**src/rtl/random_request_arbiter.sv**
```systemverilog
// Round-robin arbiter that shares one random-number generator among N_REQ requesters.
// Each service toggles the generator trigger, waits for the output to settle, then returns one value.
module random_request_arbiter #(
  parameter int unsigned N_REQ         = 4,
  parameter int unsigned SETTLE_CYCLES = 2
) (
  input  logic             CLOCK,
  input  logic             RESET,
  input  logic [N_REQ-1:0] req,
  input  logic [7:0]       rng_value,
  output logic             rng_trigger,
  output logic [N_REQ-1:0] grant,
  output logic [7:0]       rand_data,
  output logic             rand_valid,
  output logic             busy
);

  localparam int unsigned PTR_W = (N_REQ > 1) ? $clog2(N_REQ) : 1;
  localparam int unsigned CNT_W = $clog2(SETTLE_CYCLES) + 1;

  typedef enum logic [1:0] {
    IDLE    = 2'd0,
    WAIT    = 2'd1,
    DELIVER = 2'd2
  } state_e;

  state_e             state_q, state_d;
  logic [PTR_W-1:0]   ptr_q, ptr_d;
  logic [PTR_W-1:0]   win_q, win_d;
  logic [N_REQ-1:0]   mask_q, mask_d;
  logic [CNT_W-1:0]   cnt_q, cnt_d;
  logic               trig_q, trig_d;
  logic [N_REQ-1:0]   grant_q, grant_d;
  logic [7:0]         data_q, data_d;
  logic               valid_q, valid_d;
  logic               busy_q, busy_d;

  logic [N_REQ-1:0]   eff_req;
  logic               win_found;
  logic [PTR_W-1:0]   win_idx;
  logic [PTR_W-1:0]   ptr_next;

  assign eff_req = req & ~mask_q;

  // First requesting index scanning ptr, ptr+1, ... with wraparound.
  always_comb begin
    win_found = 1'b0;
    win_idx   = '0;
    for (int unsigned i = 0; i < N_REQ; i++) begin
      if (!win_found && eff_req[PTR_W'((32'(ptr_q) + i) % N_REQ)]) begin
        win_found = 1'b1;
        win_idx   = PTR_W'((32'(ptr_q) + i) % N_REQ);
      end
    end
  end

  assign ptr_next = (win_q == PTR_W'(N_REQ - 1)) ? '0 : win_q + PTR_W'(1);

  always_comb begin
    state_d = state_q;
    ptr_d   = ptr_q;
    win_d   = win_q;
    mask_d  = mask_q;
    cnt_d   = cnt_q;
    trig_d  = trig_q;
    grant_d = grant_q;
    data_d  = data_q;
    valid_d = valid_q;
    busy_d  = busy_q;
    case (state_q)
      IDLE: begin
        // The mask only ever covers a single IDLE cycle.
        mask_d  = '0;
        grant_d = '0;
        if (win_found) begin
          win_d   = win_idx;
          grant_d = N_REQ'(1) << win_idx;
          trig_d  = ~trig_q;
          cnt_d   = CNT_W'(SETTLE_CYCLES - 1);
          busy_d  = 1'b1;
          state_d = WAIT;
        end
      end
      WAIT: begin
        if (cnt_q == '0) begin
          data_d  = rng_value;
          valid_d = 1'b1;
          state_d = DELIVER;
        end else begin
          cnt_d = cnt_q - CNT_W'(1);
        end
      end
      DELIVER: begin
        valid_d = 1'b0;
        grant_d = '0;
        ptr_d   = ptr_next;
        mask_d  = N_REQ'(1) << win_q;
        busy_d  = 1'b0;
        state_d = IDLE;
      end
      default: begin
        state_d = IDLE;
      end
    endcase
  end

  always_ff @(posedge CLOCK) begin
    if (RESET) begin
      state_q <= IDLE;
      ptr_q   <= '0;
      win_q   <= '0;
      mask_q  <= '0;
      cnt_q   <= '0;
      trig_q  <= 1'b0;
      grant_q <= '0;
      data_q  <= '0;
      valid_q <= 1'b0;
      busy_q  <= 1'b0;
    end else begin
      state_q <= state_d;
      ptr_q   <= ptr_d;
      win_q   <= win_d;
      mask_q  <= mask_d;
      cnt_q   <= cnt_d;
      trig_q  <= trig_d;
      grant_q <= grant_d;
      data_q  <= data_d;
      valid_q <= valid_d;
      busy_q  <= busy_d;
    end
  end

  assign rng_trigger = trig_q;
  assign grant       = grant_q;
  assign rand_data   = data_q;
  assign rand_valid  = valid_q;
  assign busy        = busy_q;

endmodule

```
**config.mk**
```make
export PLATFORM = ihp-sg13g2
export DESIGN_NAME = random_request_arbiter
export DESIGN_NICKNAME = d
export VERILOG_FILES = /design/src/rtl/random_request_arbiter.sv
export SDC_FILE = /design/constraint.sdc
export NUM_CORES = 1
export LEC_CHECK = 0
export ABC_AREA = 1
export BUFFER_PORTS_ARGS = -buffer_cell sg13g2_buf_4
export CORE_MARGIN = 20
export CORE_UTILIZATION = 50
export DETAILED_ROUTE_END_ITERATION = 12
export GPL_TIMING_DRIVEN = 0
export PLACE_DENSITY = 0.76
export SYNTH_ARGS = -nofsm -noshare
export SYNTH_HDL_FRONTEND = slang
export SYNTH_SLANG_ARGS = --single-unit
```
**constraint.sdc**
```tcl
create_clock -name CLOCK -period 1 [get_ports CLOCK]
set_input_delay 0.2 -clock CLOCK [delete_from_list [all_inputs] [get_ports CLOCK]]
set_output_delay 0.2 -clock CLOCK [all_outputs]
set_load 0.005 [all_outputs]
```
==> impl_metrics.yaml <==
run_status:
  status: "complete, but fails checks"
  violations: "negative setup slack"
global_route:
  grt.overflow.total: 0
  first_global_vias: 1411
  grt_usage_pct: 6.207
  grt_antenna_before_repair: 0
  grt_max_degree: 9
  grt_pass1_wl_mm: 8.496
route:
  vias: 1408
  routed_via_density: 5.273
  drt_iter0_markers: 75
  ant_nets: 0
  metal3_length_mm: 2.078
  dr.pass1.iters: 4
  wire_per_inst_um: 20.64
  drcViolationCount: 0
  drt-metal2-wl_mm: 3.084
  routed_wl_mm: 5.512
  routed-wl-metal4_um: 348
placement:
  gp_congestion: 0.4968
  dpl_worst_slack_ps: -477.8
  io_buffers: 28
  placed_cells: 239
  dp_hpwl_mm: 4.165
  placed_cell_area_sq_mm: 0.003219
clock_network:
  cts_inserted_buffers: 5
  tritoncts: "built"
  htreeDepth: 2
  insertion_delay_ps: 200
  clk_pin_slew_ps: 50
  ctsLongestPathBuffers: 2
  root_buffer: "buf_4"
  cts_sinks: 27
  cts_hold_buf: 0
synth:
  syn_inst: 179
  avgSynthCellArea_sq_um: 14.39
  ys_types: 21
  netlist_area_sq_mm: 0.002576
  ys_warn_count: 1
  seq_area_frac_synth_pct: 51.34
  ys_ff_latch: 27
flow_run:
  maxCapViolations: 0
pwr:
  combinationalPowerShare_pct: 24.5
  p_per_area_mw_per_mm2: 750.5
  ir_drop_v: 0.01189
  p_seq_share_pct: 60.7
  switching_share_pct: 21.95
  leakage_nw: 102.3
  p_int_mw: 2.154
  pwr-share-clk_pct: 14.8
  switchingPower_mw: 0.6059
cells_and_area:
  stdcell_count: 267
  stdcell_area_sq_mm: 0.003678
  num-fill-cells: 210
  drive_gt1_share_pct: 29.21
  n_antenna_cell: 0
  post-route-util_pct: 75.58
  area_growth_pct: 42.75
  num-nets-final: 282
floorplanning:
  die_w_um: 111.8
  dieArea_sq_mm: 0.01250
  num_rows: 18
  num_tap_cells: 0
  ios: 29
  core_area_sq_mm: 0.004866
  start_util_pct: 52.95
  die_height_um: 111.8
sta:
  skew_ps: 4.458
  finalHoldViolCount: 0
  final.setup.tns_ps: -1702
  finalWorstSetupSlack_ps: -229.2
  slew_viol_final: 0
  worst_slew_pin_slew_ps: 243.7
  rsz0062_at_grt: "yes"
  max_slew_margin_pct: 90.28
  period_share_pct: 122.9
  drv_fanout: 0
  period_needed_ps: 1229
  finalSetupViolations: 11
  fmax_mhz: 813.5
worst_setup_path:
  critPathMaxFanout: 7
  start_kind: "flop"
  worstPathRequired_ps: 1070
  end_kind: "flop"
  critPathKind: "flop to flop"
  crit_arrival_ps: 1300
hold_path:
  hold_path.class: "primary input to flop"
-- stage by stage --
step           hold slack (ps)  power (mW)
3_3_place_gp             278.1       2.143
6_report                 153.9       2.760
4_1_cts                  148.9       2.693
3_5_place_dp             282.3       2.180
2_1_floorplan            252.7       1.953
5_1_grt                  138.6       2.879
-- layer usage --
layer | part of all wire, % | vias to the layer above | track usage (%)
Metal3 | 38 | 60 | 9.075
Metal2 | 56 | 596 | 16.37
Metal1 | - | 752 | -
Metal4 | 6.3 | 0 | 0.4317
Metal5 | 0 | - | 0
-- power groups by stage --
| stage | combinational, mW | clock (mW) | sequential, mW |
|---|---|---|---|
| floorplan | 0.278 | 0 | 1.67 |
| global placement | 0.462 | 0 | 1.68 |
| detailed placement | 0.494 | 0 | 1.69 |
| CTS | 0.602 | 0.419 | 1.67 |
| global route | 0.738 | 0.459 | 1.68 |
| finish | 0.676 | 0.409 | 1.68 |
-- cell usage after synthesis --
cell / count / area [sq um]
a21oi_1: 19 / 172.4
a22oi_1: 2 / 21.70
buf_1: 4 / 29.03
buf_2: 1 / 9.072
buf_8: 1 / 23.59
dfrbpq_1: 27 / 1323
inv_1: 24 / 130.6
inv_2: 1 / 7.258
inv_8: 1 / 18.14
nand2_1: 32 / 232.2
nand2_2: 6 / 65.32
nand2b_1: 2 / 18.14
nand3_1: 18 / 163.3
nand4_1: 1 / 10.89
nor2_1: 13 / 94.35
nor2_2: 5 / 54.43
nor2b_1: 4 / 36.29
nor3_1: 3 / 27.22
o21ai_1: 13 / 117.9
tiehi: 1 / 7.258
xnor2_1: 1 / 14.52
-- sequential cells by signal, indices dropped and copies added, names as in the netlist --
signal	flops
cnt_q	2
grant	4
win_q	2
busy	1
rng_trigger	1
mask_q	4
state_q	2
ptr_q	2
rand_valid	1
rand_data	8
-- logic make-up (layout without fill, tap and decap cells) --
group	after synthesis	count (layout)	synth area share, %
DFF	27	27	51.34
other	1	27	0.2817
AOI/OAI and AO/OA	34	34	12.11
buffers and inverters	32	94	8.451
xor gates and xnor gates	1	1	0.5634
and+or+nand+nor	84	84	27.25
-- critical path: stages (launching register included) --
cell	delay (ps)
dfrbpq_2	210
buf_16	80
xnor2_1	150
buf_1	130
nand2_1	60
nand2_1	60
nand2_1	60
nand3_1	70
nand3_1	110
buf_1	110
a21oi_2	60
-- layout make-up --
| type | count | area, sq um | area share (%) |
|---|---|---|---|
| Tie cell | 27 | 196.0 | 5.328 |
| Sequential cell | 27 | 1326 | 36.06 |
| Multi-Input combinational cell | 119 | 1110 | 30.19 |
| Timing Repair Buffer | 59 | 754.8 | 20.52 |
| Buffer | 3 | 38.10 | 1.036 |
| Inverter | 26 | 174.2 | 4.736 |
| Clock inverter | 1 | 5.443 | 0.1480 |
| Clock buffer | 5 | 72.58 | 1.973 |
-- repair_timing --
action                                  4_1_cts  5_1_grt
pin swaps                                    18       11
gates resized for setup                      29       15
setup buffers                                19       10
endpoints found under the setup margin       21       21
-- cells in the final DEF (no fill, tap or decap), types with 2 or more instances in the layout --
cell | synthesis | final
buf_4 | 0 | 34
nand2_1 | 32 | 28
tiehi | 1 | 27
dfrbpq_1 | 27 | 25
buf_1 | 4 | 24
inv_1 | 24 | 23
nand3_1 | 18 | 18
a21oi_1 | 19 | 14
o21ai_1 | 13 | 13
nor2_2 | 5 | 11
nand2_2 | 6 | 10
nor2_1 | 13 | 7
a21oi_2 | 0 | 5
buf_2 | 1 | 4
nor2b_1 | 4 | 3
buf_8 | 1 | 3
inv_8 | 1 | 2
a22oi_1 | 2 | 2
nand2b_1 | 2 | 2
nor3_2 | 0 | 2
buf_16 | 0 | 2
dfrbpq_2 | 0 | 2
-- path summary, 6_finish.rpt --
kind | from | end | slack (ps) | cells after the start
setup / recovery | ptr_q[0] | win_q[0] | -230 | 10
hold / removal | RESET | cnt_q[1] | 150 | 2
setup reg to reg | ptr_q[0] | win_q[0] | -230 | 10
hold reg to reg | rand_data[0] | rand_data[0] | 300 | 2
Power figures use the tool's default switching activity.
